File: config.mk
export PLATFORM = asap7
export DESIGN_NAME = regfile_port_arbiter_flat
export DESIGN_NICKNAME = d
export VERILOG_FILES = /design/src/rtl/regfile_port_arbiter_if.sv /design/src/rtl/regfile_port_arbiter.sv /design/src/flat_wrapper.sv
export SDC_FILE = /design/constraint.sdc
export NUM_CORES = 1
export LEC_CHECK = 0
export BUFFER_PORTS_ARGS = -buffer_cell BUFx2_ASAP7_75t_R
export CELL_PAD_IN_SITES_DETAIL_PLACEMENT = 1
export CELL_PAD_IN_SITES_GLOBAL_PLACEMENT = 1
export CORE_ASPECT_RATIO = 0.7
export CORE_MARGIN = 1
export CORE_UTILIZATION = 39
export CORNER = WC
export CTS_BUF_LIST = BUFx8_ASAP7_75t_R
export CTS_CLUSTER_DIAMETER = 40
export CTS_CLUSTER_SIZE = 28
export DETAILED_ROUTE_END_ITERATION = 10
export HOLD_SLACK_MARGIN = 15.0
export PLACE_DENSITY_LB_ADDON = 0.1
export SLEW_MARGIN = 20
export SYNTH_ARGS = -nofsm -noshare
export SYNTH_HDL_FRONTEND = slang
export SYNTH_SLANG_ARGS = --single-unit
File: constraint.sdc
# times in ps, capacitances in fF
create_clock -name clk -period 570 [get_ports clk]
set_input_delay 114 -clock clk [delete_from_list [all_inputs] [get_ports clk]]
set_output_delay 114 -clock clk [all_outputs]
set_load 2 [all_outputs]
File: src/rtl/regfile_port_arbiter_if.sv
`default_nettype none
// ============================================================================
//  Module      : regfile_port_arbiter_if
//  Description : Bundles the request/response handshake of the two register
//                file requesters (core = 0, debug = 1) with the register file
//                bus (one-hot enables, store strobes, write data, read buses).
//                  slave  : used by regfile_port_arbiter
//                  master : used by the requesters and register array side
//                Packed per-requester fields: requester i at [i*W +: W].
//  Revision    : 1.0  initial release
// ============================================================================
interface regfile_port_arbiter_if #(
   parameter int XLEN = 32,
   parameter int NREG = 32,
   parameter int AW   = 5
);
   logic [1:0]        req_valid;
   logic [1:0]        req_ready;
   logic [1:0]        req_we;
   logic [2*AW-1:0]   req_rs1;
   logic [2*AW-1:0]   req_rs2;
   logic [2*AW-1:0]   req_rd;
   logic [2*XLEN-1:0] req_wdata;
   logic [1:0]        rsp_valid;
   logic [1:0]        rsp_ready;
   logic [XLEN-1:0]   rsp_a;
   logic [XLEN-1:0]   rsp_b;
   logic [NREG-1:0]   reg_enable_a;
   logic [NREG-1:0]   reg_enable_b;
   logic [NREG-1:0]   reg_store;
   logic [XLEN-1:0]   reg_wdata;
   logic [XLEN-1:0]   bus_a;
   logic [XLEN-1:0]   bus_b;

   modport slave (
      input  req_valid, req_we, req_rs1, req_rs2, req_rd, req_wdata,
      input  rsp_ready, bus_a, bus_b,
      output req_ready, rsp_valid, rsp_a, rsp_b,
      output reg_enable_a, reg_enable_b, reg_store, reg_wdata
   );

   modport master (
      output req_valid, req_we, req_rs1, req_rs2, req_rd, req_wdata,
      output rsp_ready, bus_a, bus_b,
      input  req_ready, rsp_valid, rsp_a, rsp_b,
      input  reg_enable_a, reg_enable_b, reg_store, reg_wdata
   );
endinterface
`default_nettype wire

File: src/rtl/regfile_port_arbiter.sv
`default_nettype none
// ============================================================================
//  Module      : regfile_port_arbiter
//  Description : Round-robin arbiter sequencing all accesses to a tri-state
//                bussed register file shared by the core (0) and debug (1).
//                Each transaction reads rs1 on bus A, rs2 on bus B and
//                optionally writes rd, then returns the captured values via a
//                valid/ready response. IDLE -> ACCESS (1 cycle) -> RESP.
//  Ports       : clk      - clock
//                reset_n  - asynchronous active-low reset
//                bus      - regfile_port_arbiter_if.slave (requests,
//                           responses, register enables/store, read buses)
//  Revision    : 1.0  initial release
// ============================================================================
module regfile_port_arbiter #(
   parameter int XLEN = 32,
   parameter int NREG = 32,
   parameter int AW   = 5
) (
   input  wire logic              clk,
   input  wire logic              reset_n,
   regfile_port_arbiter_if.slave  bus
);

   typedef enum logic [1:0] {
      IDLE   = 2'd0,
      ACCESS = 2'd1,
      RESP   = 2'd2
   } state_t;

   state_t            r_state;
   state_t            w_state_nxt;
   logic              r_rr_last;
   logic              r_owner;
   logic              r_we;
   logic [AW-1:0]     r_rs1;
   logic [AW-1:0]     r_rs2;
   logic [AW-1:0]     r_rd;
   logic [XLEN-1:0]   r_wdata;
   logic [XLEN-1:0]   r_rsp_a;
   logic [XLEN-1:0]   r_rsp_b;

   logic              w_grant;
   logic              w_accept;
   logic [1:0]        w_req_ready;
   logic [NREG-1:0]   w_en_a;
   logic [NREG-1:0]   w_en_b;
   logic [NREG-1:0]   w_store;
   logic [AW-1:0]     w_sel_rs1;
   logic [AW-1:0]     w_sel_rs2;
   logic [AW-1:0]     w_sel_rd;
   logic [XLEN-1:0]   w_sel_wdata;

   // x0 is hardwired: index 0 never produces an enable or store bit.
   function automatic logic [NREG-1:0] f_onehot(input logic [AW-1:0] idx);
      if (idx == '0) begin
         f_onehot = '0;
      end else begin
         f_onehot = NREG'(1) << idx;
      end
   endfunction

   // Prefer the requester that did not win last time.
   always_comb begin
      if (bus.req_valid[~r_rr_last]) begin
         w_grant = ~r_rr_last;
      end else begin
         w_grant = r_rr_last;
      end
   end

   assign w_sel_rs1   = w_grant ? bus.req_rs1[2*AW-1:AW]       : bus.req_rs1[AW-1:0];
   assign w_sel_rs2   = w_grant ? bus.req_rs2[2*AW-1:AW]       : bus.req_rs2[AW-1:0];
   assign w_sel_rd    = w_grant ? bus.req_rd[2*AW-1:AW]        : bus.req_rd[AW-1:0];
   assign w_sel_wdata = w_grant ? bus.req_wdata[2*XLEN-1:XLEN] : bus.req_wdata[XLEN-1:0];

   // State register
   always_ff @(posedge clk or negedge reset_n) begin
      if (!reset_n) begin
         r_state <= IDLE;
      end else begin
         r_state <= w_state_nxt;
      end
   end

   // Next state and outputs. Enables and ready are qualified with reset_n so
   // they drop the instant reset is asserted, without waiting for state.
   always_comb begin
      w_state_nxt = r_state;
      w_req_ready = 2'b00;
      w_en_a      = '0;
      w_en_b      = '0;
      w_store     = '0;
      case (r_state)
         IDLE: begin
            if (reset_n && bus.req_valid[w_grant]) begin
               w_req_ready[w_grant] = 1'b1;
               w_state_nxt          = ACCESS;
            end
         end
         ACCESS: begin
            w_state_nxt = RESP;
            if (reset_n) begin
               w_en_a = f_onehot(r_rs1);
               w_en_b = f_onehot(r_rs2);
               if (r_we) begin
                  w_store = f_onehot(r_rd);
               end
            end
         end
         RESP: begin
            if (bus.rsp_ready[r_owner]) begin
               w_state_nxt = IDLE;
            end
         end
         default: begin
            w_state_nxt = IDLE;
         end
      endcase
   end

   assign w_accept = |w_req_ready;

   // Transaction latch and response capture. Reads sample the bus on the
   // same edge that performs the store, so they see the pre-write value.
   always_ff @(posedge clk or negedge reset_n) begin
      if (!reset_n) begin
         r_rr_last <= 1'b1;
         r_owner   <= 1'b0;
         r_we      <= 1'b0;
         r_rs1     <= '0;
         r_rs2     <= '0;
         r_rd      <= '0;
         r_wdata   <= '0;
         r_rsp_a   <= '0;
         r_rsp_b   <= '0;
      end else begin
         if (w_accept) begin
            r_rr_last <= w_grant;
            r_owner   <= w_grant;
            r_we      <= bus.req_we[w_grant];
            r_rs1     <= w_sel_rs1;
            r_rs2     <= w_sel_rs2;
            r_rd      <= w_sel_rd;
            r_wdata   <= w_sel_wdata;
         end
         if (r_state == ACCESS) begin
            // An undriven bus floats; x0 reads never sample it.
            r_rsp_a <= (r_rs1 == '0) ? '0 : bus.bus_a;
            r_rsp_b <= (r_rs2 == '0) ? '0 : bus.bus_b;
         end
      end
   end

   assign bus.req_ready    = w_req_ready;
   assign bus.rsp_valid    = (r_state == RESP) ? (r_owner ? 2'b10 : 2'b01) : 2'b00;
   assign bus.rsp_a        = r_rsp_a;
   assign bus.rsp_b        = r_rsp_b;
   assign bus.reg_enable_a = w_en_a;
   assign bus.reg_enable_b = w_en_b;
   assign bus.reg_store    = w_store;
   assign bus.reg_wdata    = r_wdata;

endmodule
`default_nettype wire

File: src/flat_wrapper.sv
// flat-port wrapper written by rule: the top's interface ports become plain ports
module regfile_port_arbiter_flat 
#(
   parameter int XLEN = 32,
   parameter int NREG = 32,
   parameter int AW   = 5
)
  (clk, reset_n, bus_req_valid, bus_req_we, bus_req_rs1, bus_req_rs2, bus_req_rd, bus_req_wdata, bus_rsp_ready, bus_bus_a, bus_bus_b, bus_req_ready, bus_rsp_valid, bus_rsp_a, bus_rsp_b, bus_reg_enable_a, bus_reg_enable_b, bus_reg_store, bus_reg_wdata);
  regfile_port_arbiter_if #(.XLEN(XLEN), .NREG(NREG), .AW(AW)) bus_i ();
  input  wire logic clk;
  input  wire logic reset_n;
  input wire logic [$bits(bus_i.req_valid)-1:0] bus_req_valid;
  input wire logic [$bits(bus_i.req_we)-1:0] bus_req_we;
  input wire logic [$bits(bus_i.req_rs1)-1:0] bus_req_rs1;
  input wire logic [$bits(bus_i.req_rs2)-1:0] bus_req_rs2;
  input wire logic [$bits(bus_i.req_rd)-1:0] bus_req_rd;
  input wire logic [$bits(bus_i.req_wdata)-1:0] bus_req_wdata;
  input wire logic [$bits(bus_i.rsp_ready)-1:0] bus_rsp_ready;
  input wire logic [$bits(bus_i.bus_a)-1:0] bus_bus_a;
  input wire logic [$bits(bus_i.bus_b)-1:0] bus_bus_b;
  output wire logic [$bits(bus_i.req_ready)-1:0] bus_req_ready;
  output wire logic [$bits(bus_i.rsp_valid)-1:0] bus_rsp_valid;
  output wire logic [$bits(bus_i.rsp_a)-1:0] bus_rsp_a;
  output wire logic [$bits(bus_i.rsp_b)-1:0] bus_rsp_b;
  output wire logic [$bits(bus_i.reg_enable_a)-1:0] bus_reg_enable_a;
  output wire logic [$bits(bus_i.reg_enable_b)-1:0] bus_reg_enable_b;
  output wire logic [$bits(bus_i.reg_store)-1:0] bus_reg_store;
  output wire logic [$bits(bus_i.reg_wdata)-1:0] bus_reg_wdata;
  assign bus_i.req_valid = bus_req_valid;
  assign bus_i.req_we = bus_req_we;
  assign bus_i.req_rs1 = bus_req_rs1;
  assign bus_i.req_rs2 = bus_req_rs2;
  assign bus_i.req_rd = bus_req_rd;
  assign bus_i.req_wdata = bus_req_wdata;
  assign bus_i.rsp_ready = bus_rsp_ready;
  assign bus_i.bus_a = bus_bus_a;
  assign bus_i.bus_b = bus_bus_b;
  assign bus_req_ready = bus_i.req_ready;
  assign bus_rsp_valid = bus_i.rsp_valid;
  assign bus_rsp_a = bus_i.rsp_a;
  assign bus_rsp_b = bus_i.rsp_b;
  assign bus_reg_enable_a = bus_i.reg_enable_a;
  assign bus_reg_enable_b = bus_i.reg_enable_b;
  assign bus_reg_store = bus_i.reg_store;
  assign bus_reg_wdata = bus_i.reg_wdata;
  regfile_port_arbiter #(.XLEN(XLEN), .NREG(NREG), .AW(AW)) u_core (.clk(clk), .reset_n(reset_n), .bus(bus_i));
endmodule
==> metrics.yaml, run 1 <==
worst_setup_path:
  ff2ff_path_depth: 4
  crit_cells: 4
  crit_path_start_kind: "register"
  cp_cell_sequence: "INVx1 -> AND3x1 -> AND4x1 -> BUFx2"
  cp_data_arrival_time_ps: 442
  end_kind: "output port"
  cpLargestDelayFamily: "simple AND/OR/NAND/NOR gates"
  critPathKind: "reg -> out"
  cp_slowest_cell: "DFFASRHQNx1"
  r2r_setup_slack_ps: 134
  crit_required_ps: 456
  cp_num_buf_inv: 2
  max_stage_delay_ps: 113
  critPathMaxFanout: 11
finish:
  syn_to_final_growth_pct: 40.44
  antennaDiodeCount: 0
  final_nets: 1298
  drive_above_1_share_pct: 42.79
clock_tree:
  clkSinkCount: 116
  cts_buffers: 17
  clk_pin_slew_ps: 23
  cts-root-buf: "BUFx8"
  cts_tree: "built"
  clk_latency_ps: 89
  clock_path_buffers: 2
  htreeDepth: 4
die:
  num_rows: 47
  coreArea_um2: 232.3
  chipHeight_um: 14.85
  die_width_um: 20.36
  start_util_pct: 39.62
  die_area_um2: 302.4
  io_pins: 362
global_route:
  grt_usage_pct: 11.35
  grt_max_degree: 68
  grt_pass1_wl_um: 4354
  grt_pass1_vias: 8065
  grt_overflow: 0
synthesis:
  syn_inst: 673
  ys.flop_type: "DFFASRHQNx1"
  synth.most_common_cell: "INVx1"
  syn_area_um2: 92.04
  synth_common_cells: "INVx1 (180), DFFASRHQNx1 (116), OAI21x1 (66)"
  synthArstFlopShare_pct: 100.0
  ys_seq_elements: 116
  synthDistinctLibCells: 23
  yosys-top-cells-area: "DFFASRHQNx1 (48%), AO222x2 (9.1%), INVx1 (8.6%), OAI21x1 (8.4%), OR4x1 (7.1%)"
  ys_seq_area_share_pct: 47.77
  yosysTopAreaCellShare_pct: 47.77
  syn_area_per_cell_um2: 0.1368
  synth_warnings: 1
  synth_top_cell_by_area: "DFFASRHQNx1"
pwr:
  power_leakage_nw: 1369
  power.total_w: 0.001063
  peakVddDrop_mv: 2.195
  cellPowerDensity_mw_per_mm2: 8220
timing:
  finalMaxSlewViolations: 0
  hold_violations: 0
  skew_ps: 5.419
  maxSlewHeadroom_pct: 26.89
  worst_slew_pin_slew_ps: 234.0
  setup_tns_ps: 0
  finalSetupViolations: 0
  layout_worst_path_cycle_share_pct: 97.48
  fin_crit_ps: 555.7
  fmax_mhz: 1800
routing:
  vias: 8529
  wl_per_cell_um: 2.363
  via_per_inst: 6.884
  wirelength_um: 2928
  drt_iter0_drc: 209
  drt-pass1-iter-count: 4
  antenna_left: 0
  route.detailed.drc: 0
placed_design:
  dp_hpwl_um: 2188
  gp_congestion: 0.6029
  port-buffer-count: 358
outcome:
  status: "completed"
job:
  timing.max_cap.violations: 0
worst_hold_path:
  hold_path_class: "in -> async"
[stage by stage]
stage / std cells / utilization (%) / area (µm²) / setup slack, ps / hold slack (ps)
2_1_floorplan: 790 / - / 97.16 / 111.7 / 71.16
3_3_place_gp: 1200 / 52.94 / 123.0 / 56.27 / 81.13
3_5_place_dp: 1200 / 52.94 / 123.0 / 51.53 / 81.88
4_1_cts: 1236 / 55.44 / 128.8 / 3.196 / 29.87
5_1_grt: 1239 / 55.65 / 129.3 / -2.862 / 27.06
6_report: 1239 / 55.65 / 129.3 / 14.35 / 31.71
[worst reg2reg max path: stages, from the launching register on]
cell and delay [ps]:
DFFASRHQNx1 139, AND5x1 68, BUFx2 82, OR4x1 92
OAI21x1 16
[cells by family (layout without fill, tap and decap cells)]
group | Yosys count | after routing | share of synthesized area [%]
simple gates | 194 | 194 | 20.31
flops | 116 | 116 | 47.77
compound gates | 118 | 118 | 17.96
other cells | 2 | 119 | 0.09504
buf+inv | 243 | 598 | 13.86
[state kept, by name, summed over array words and instances (netlist names)]
name	count
u_core.bus.reg_wdata	32
u_core.bus.rsp_a	32
u_core.bus.rsp_b	32
u_core.r_owner	1
u_core.r_rd	5
u_core.r_rr_last	1
u_core.r_rs1	5
u_core.r_rs2	5
u_core.r_state	2
u_core.r_we	1
[power breakdown]
part	total, W	switching (W)	internal, W
registers	0.000388	0.0000727	0.000315
clock network	0.000182	0.0000898	0.0000918
logic	0.000493	0.000282	0.000210
[routing by layer]
layer / vias up / wire length [µm] / part of all wire (%) / global-route usage [%]
M7: - / 0 / 0 / 0
M2: 4488 / 1085 / 37 / 26.11
M6: 0 / 0 / 0 / 0
M3: 692 / 1154 / 39 / 17.97
M5: 0 / 225 / 7.7 / 5.883
M4: 215 / 462 / 16 / 7.077
M1: 3134 / - / - / -
[placed cells by master, fill, tap and decap left out, types with 4 or more instances in the layout]
cell type	synthesis	routed
AND5x1	10	8
INVx1	180	180
BUFx8	0	17
AND4x1	33	33
AND3x1	62	61
BUFx2	57	372
OR4x1	64	64
BUFx3	3	6
AO222x2	48	48
OAI21x1	66	66
INVx3	0	4
TIEHIx1	1	116
NOR2x1	4	4
INVx5	0	4
DFFASRHQNx1	116	116
AND2x2	18	18
[area by class of cell]
cell class              instances  area (µm²)
fillers                      1806       103.0
repair inverters                1     0.04374
clock buffers                  17       2.974
well taps                      94       2.741
repair buffers                384       28.43
clock inverters                15       2.347
flip-flops and latches        116       43.97
tie cells                     119       5.205
inverters                     181       7.961
multi-input cells             312       35.59
[what timing repair did]
action | 4_1_cts | 5_1_grt
pin swaps | 0 | 1
endpoints found under the setup margin | 34 | 28
gates resized for setup | 2 | 6
setup buffers | 4 | 2
cloned | 0 | 1
hold buffers | 0 | 0
[worst paths after layout]
check                                           endpoint                start
worst max-delay path                bus_reg_enable_a[16]    u_core.r_state[0]
worst min-delay path                u_core.bus.rsp_a[20]              reset_n
worst max register to register      u_core.bus.rsp_b[19]      u_core.r_rs2[3]
worst min register to register       u_core.bus.rsp_a[0]  u_core.bus.rsp_a[0]
max in group asynchronous            u_core.bus.rsp_b[0]              reset_n
min in group clk                u_core.bus.reg_wdata[17]    bus_req_wdata[49]
Note: power is estimated with default switching activity, not from simulation.
==> inputs of run 2 (changes only) <==
Settings changed: CORE_UTILIZATION 39 to 33, CTS_CLUSTER_DIAMETER 40 to default.
Clock period 570 ps to 445 ps, I/O delays scaled along.
==> metrics.yaml, run 2 (synthesis results as in run 1) <==
pwr:
  cellPowerDensity_mw_per_mm2: 10350
  power_leakage_nw: 1682
  peakVddDrop_mv: 2.574
  power.total_w: 0.001425
routing:
  vias: 8950
  route.detailed.drc: 0
  via_per_inst: 6.917
  wirelength_um: 3175
  antenna_left: 0
  wl_per_cell_um: 2.454
  drt-pass1-iter-count: 4
  drt_iter0_drc: 234
die:
  coreArea_um2: 274.4
  die_area_um2: 350.8
  num_rows: 51
  start_util_pct: 33.55
  chipHeight_um: 15.97
  die_width_um: 21.96
  io_pins: 362
timing:
  whs_ps: 40.46
  setup_tns_ps: -4522
  finalSetupViolations: 112
  maxSlewHeadroom_pct: 38.63
  fin_ws_ps: -60.21
  hold_violations: 0
  skew_ps: 5.194
  rsz0062_at_grt: "true"
  fin_crit_ps: 505.2
  finalMaxSlewViolations: 0
  layout_worst_path_cycle_share_pct: 113.5
  worst_slew_pin_slew_ps: 196.4
  fmax_mhz: 1979
worst_setup_path:
  cp_num_buf_inv: 3
  end_kind: "output port"
  crit_path_start_kind: "register"
  cp_data_arrival_time_ps: 416
  cp_slowest_cell: "DFFASRHQNx1"
  max_stage_delay_ps: 102
  critPathMaxFanout: 8
  ff2ff_path_depth: 9
  cp_cell_sequence: "INVx2 -> AND5x2 -> BUFx6f -> AND4x1 -> BUFx3"
  cpLargestDelayFamily: "simple AND/OR/NAND/NOR gates"
  crit_required_ps: 356
  crit_cells: 5
  critPathKind: "reg -> out"
worst_hold_path:
  whs_path_depth: 2
  hold_path_class: "in -> reg"
clock_tree:
  clkSinkCount: 116
  cts_buffers: 17
  cts-root-buf: "BUFx8"
  clk_latency_ps: 89
  clk_pin_slew_ps: 24
  cts_tree: "built"
  clock_path_buffers: 2
  htreeDepth: 4
finish:
  antennaDiodeCount: 0
  regArea_um2: 43.97
  layout_commonest_cell: "BUFx2"
  drive_above_1_share_pct: 45.81
  n_fill_cell: 2035
  final_cell_mix: "BUFx2 (320), INVx1 (179), DFFASRHQNx1 (116), TIEHIx1 (116), BUFx3 (75)"
  syn_to_final_growth_pct: 49.55
  multi_input_area_um2: 36.76
  final_nets: 1345
  postLayoutCoreUtil_pct: 50.17
  instances_no_fill: 1294
outcome:
  status: "complete, but fails checks"
  violations: "negative setup slack"
placed_design:
  port-buffer-count: 358
  dp_hpwl_um: 2342
  placedCellCount: 1231
  gp_congestion: 0.5663
global_route:
  grt_usage_pct: 10.48
  grt_pass1_wl_um: 4651
  grt_pass1_vias: 8377
  grt_max_degree: 70
  grt_overflow: 0
job:
  timing.max_cap.violations: 0
[run 2: layer usage]
metal  vias to the layer above  GRT usage, %  part of all wire [%]  wire length, µm
M5                           4         5.326                   7.7              244
M3                         668         17.72                    41             1312
M7                           -             0                     0                0
M4                         252         5.813                    13              426
M2                        4796         23.47                    38             1191
M1                        3228             -                     -                -
M6                           2             0                     0                0
[run 2: timing repair]
action,CTS,global route
endpoints found under the setup margin,97,143
hold buffers,1,0
setup buffers,7,13
endpoints found under the hold margin,3,0
gates resized for setup,120,35
cloned,5,6
pin swaps,13,6
[run 2: stage by stage]
step / instance area, µm² / setup WS [ps]
3_5_place_dp: 125.4 / 0.7971
3_3_place_gp: 125.4 / 6.317
2_1_floorplan: 97.16 / 11.67
4_1_cts: 134.3 / -55.06
5_1_grt: 137.7 / -75.28
6_report: 137.7 / -60.21
[run 2: where the power goes]
part | switching [W] | internal, W
clock | 0.000103 | 0.000122
combinational | 0.000395 | 0.000321
sequential | 0.0000792 | 0.000404
[run 2: area by class of cell]
class	instances	area share (%)
sequential	116	31.95
multi-input combinational	312	26.70
timing repair buffer	432	26.46
inverter	181	5.794
tie	119	3.781
clock buffer	19	2.415
tap	102	2.161
clock inverter	13	0.7414
[run 2: path summary, 6_finish.rpt]
check | start | to | slack [ps]
worst max-delay path | u_core.r_state[0] | bus_reg_store[20] | -60
worst min-delay path | bus_req_wdata[53] | u_core.bus.reg_wdata[21] | 40
worst max register to register | u_core.r_state[0] | u_core.r_we | -23
worst min register to register | u_core.bus.rsp_a[14] | u_core.bus.rsp_a[14] | 81
max in group asynchronous | reset_n | u_core.r_rr_last | 182
min in group asynchronous | reset_n | u_core.bus.reg_wdata[31] | 46
[run 2: worst register-to-register path, stage by stage, from the launching register on]
cell	delay, ps
DFFASRHQNx1	102
BUFx3	40
BUFx6f	27
AND3x4	41
OA211x2	65
BUFx6f	33
BUFx12f	31
BUFx6f	31
BUFx12f	26
AO222x2	62
==> inputs of run 3 (changes only) <==
Settings changed: CORE_UTILIZATION 33 to 39, CTS_BUF_LIST BUFx8_ASAP7_75t_R to default.
Clock period 445 ps to 650 ps, I/O delays scaled along.
==> metrics.yaml, run 3 (synthesis results as in run 1) <==
finish:
  drive_above_1_share_pct: 42.43
  antennaDiodeCount: 0
  stdcell_area_um2: 129.4
  syn_to_final_growth_pct: 40.61
  final_cell_mix: "BUFx2 (369), INVx1 (179), DFFASRHQNx1 (116), TIEHIx1 (116), OAI21x1 (66)"
  layout_commonest_cell: "BUFx2"
  final_nets: 1289
placed_design:
  port-buffer-count: 358
  gp_congestion: 0.5973
  place_area_um2: 122.5
  dp_hpwl_um: 2179
timing:
  rsz0062_at_grt: "false"
  setup_tns_ps: 0
  layout_worst_path_cycle_share_pct: 96.12
  skew_ps: 7.166
  fmax_mhz: 1601
  fin_crit_ps: 624.8
  worst_slew_pin_slew_ps: 205.2
  maxSlewHeadroom_pct: 35.88
  finalMaxSlewViolations: 0
  hold_violations: 0
  finalSetupViolations: 0
clock_tree:
  clk_pin_slew_ps: 24
  clock_path_buffers: 2
  cts_buffers: 17
  clk_latency_ps: 122
  clkSinkCount: 116
  cts_tree: "built"
  cts-root-buf: "BUFx4"
  htreeDepth: 4
routing:
  drt_iter0_drc: 219
  vias: 8511
  via_per_inst: 6.920
  wirelength_um: 2892
  wl_per_cell_um: 2.351
  dr_wl_m4_um: 478
  m2_length_um: 1036
  drt-pass1-iter-count: 4
  route.detailed.drc: 0
  antenna_left: 0
  route.m3.wl_um: 1153
worst_setup_path:
  critPathKind: "reg -> out"
  critPathMaxFanout: 16
  cp_cell_sequence: "INVx2 -> AND3x1 -> AND5x1 -> BUFx2"
  cp_slowest_cell: "AND3x1"
  crit_path_start_kind: "register"
  end_kind: "output port"
  max_stage_delay_ps: 108
  crit_required_ps: 520
  cp_data_arrival_time_ps: 495
die:
  num_rows: 47
  die_width_um: 20.36
  io_pins: 362
  chipHeight_um: 14.85
  coreArea_um2: 232.3
  start_util_pct: 39.62
  die_area_um2: 302.4
global_route:
  grt_pass1_vias: 7905
  grt_max_degree: 69
  grt_pass1_wl_um: 4383
  grt_overflow: 0
  grt_usage_pct: 11.36
pwr:
  cellPowerDensity_mw_per_mm2: 7380
  peakVddDrop_mv: 2.417
  power_leakage_nw: 1370
worst_hold_path:
  hold_path_class: "in -> async"
job:
  timing.max_cap.violations: 0
outcome:
  status: "completed"
==> run 3: cell count changes in the layout (fill, tap and decap cells not counted), moves of 8 or more <==
cell / change
BUFx2: +49
BUFx12f: -8
BUFx8: -21
BUFx3: -73
BUFx6f: -21
BUFx10: +17
==> run 3: worst paths after layout <==
| check | start | slack [ps] | endpoint | cells after the start |
|---|---|---|---|---|
| max in group asynchronous | reset_n | 438 | u_core.bus.rsp_a[27] | 3 |
| min | reset_n | 35 | u_core.bus.rsp_a[14] | 2 |
| max reg2reg | u_core.r_state[0] | 103 | u_core.r_rs1[1] | 5 |
| min in group clk | bus_req_wdata[44] | 48 | u_core.bus.reg_wdata[12] | 2 |
| max | u_core.r_state[0] | 25 | bus_reg_enable_b[3] | 4 |
| min reg2reg | u_core.bus.rsp_a[26] | 81 | u_core.bus.rsp_a[26] | 1 |
==> run 3: repair_timing <==
item	in CTS	in global routing
gates cloned	0	0
resized for setup	3	2
endpoints found under the hold margin	8	0
hold buffers	1	0
pin swaps	0	0
setup buffers	0	3
setup endpoints to repair	23	12
==> run 3: layout make-up <==
| class | count | area (µm²) |
|---|---|---|
| Multi-Input combinational cell | 312 | 35.65 |
| Inverter | 181 | 7.961 |
| Timing Repair Buffer | 376 | 27.82 |
| Tie cell | 119 | 5.205 |
| Tap cell | 94 | 2.741 |
| Clock buffer | 19 | 3.645 |
| Sequential cell | 116 | 43.97 |
| Clock inverter | 13 | 2.435 |
| Fill cell | 1842 | 102.9 |
==> run 3: routing by layer <==
metal	part of all wire, %	GRT usage, %	vias to the layer above
M1	-	-	3116
M2	36	25.74	4481
M3	40	18.07	708
M4	17	7.519	206
M5	7.7	5.763	0
M6	0	0	0
M7	0	0	-
==> run 3: critical path, delay by kind of cell, from the launching register on <==
family        cells  cell delay, ps
flops             1             104
simple gates      2             187
buf+inv           2              79
==> run 3: report_power, final <==
| part | internal (W) | switching, W |
|---|---|---|
| combinational | 0.000183 | 0.000247 |
| clock | 0.000102 | 0.0000827 |
| sequential | 0.000276 | 0.0000638 |
| total | 0.000561 | 0.000393 |
==> run 3: stage by stage <==
stage               instances   power, W  util, %  hold WS [ps]  setup slack (ps)
floorplan                 790  0.0006408        -         79.06             175.7
global placement         1194  0.0007661    52.75         81.29             84.18
detailed placement       1194  0.0007689    52.75         82.01             82.21
CTS                      1227  0.0009557    55.57         33.26             8.242
global route             1230  0.0009932    55.71         29.99             1.364
finish                   1230  0.0009552    55.71         34.71             25.21
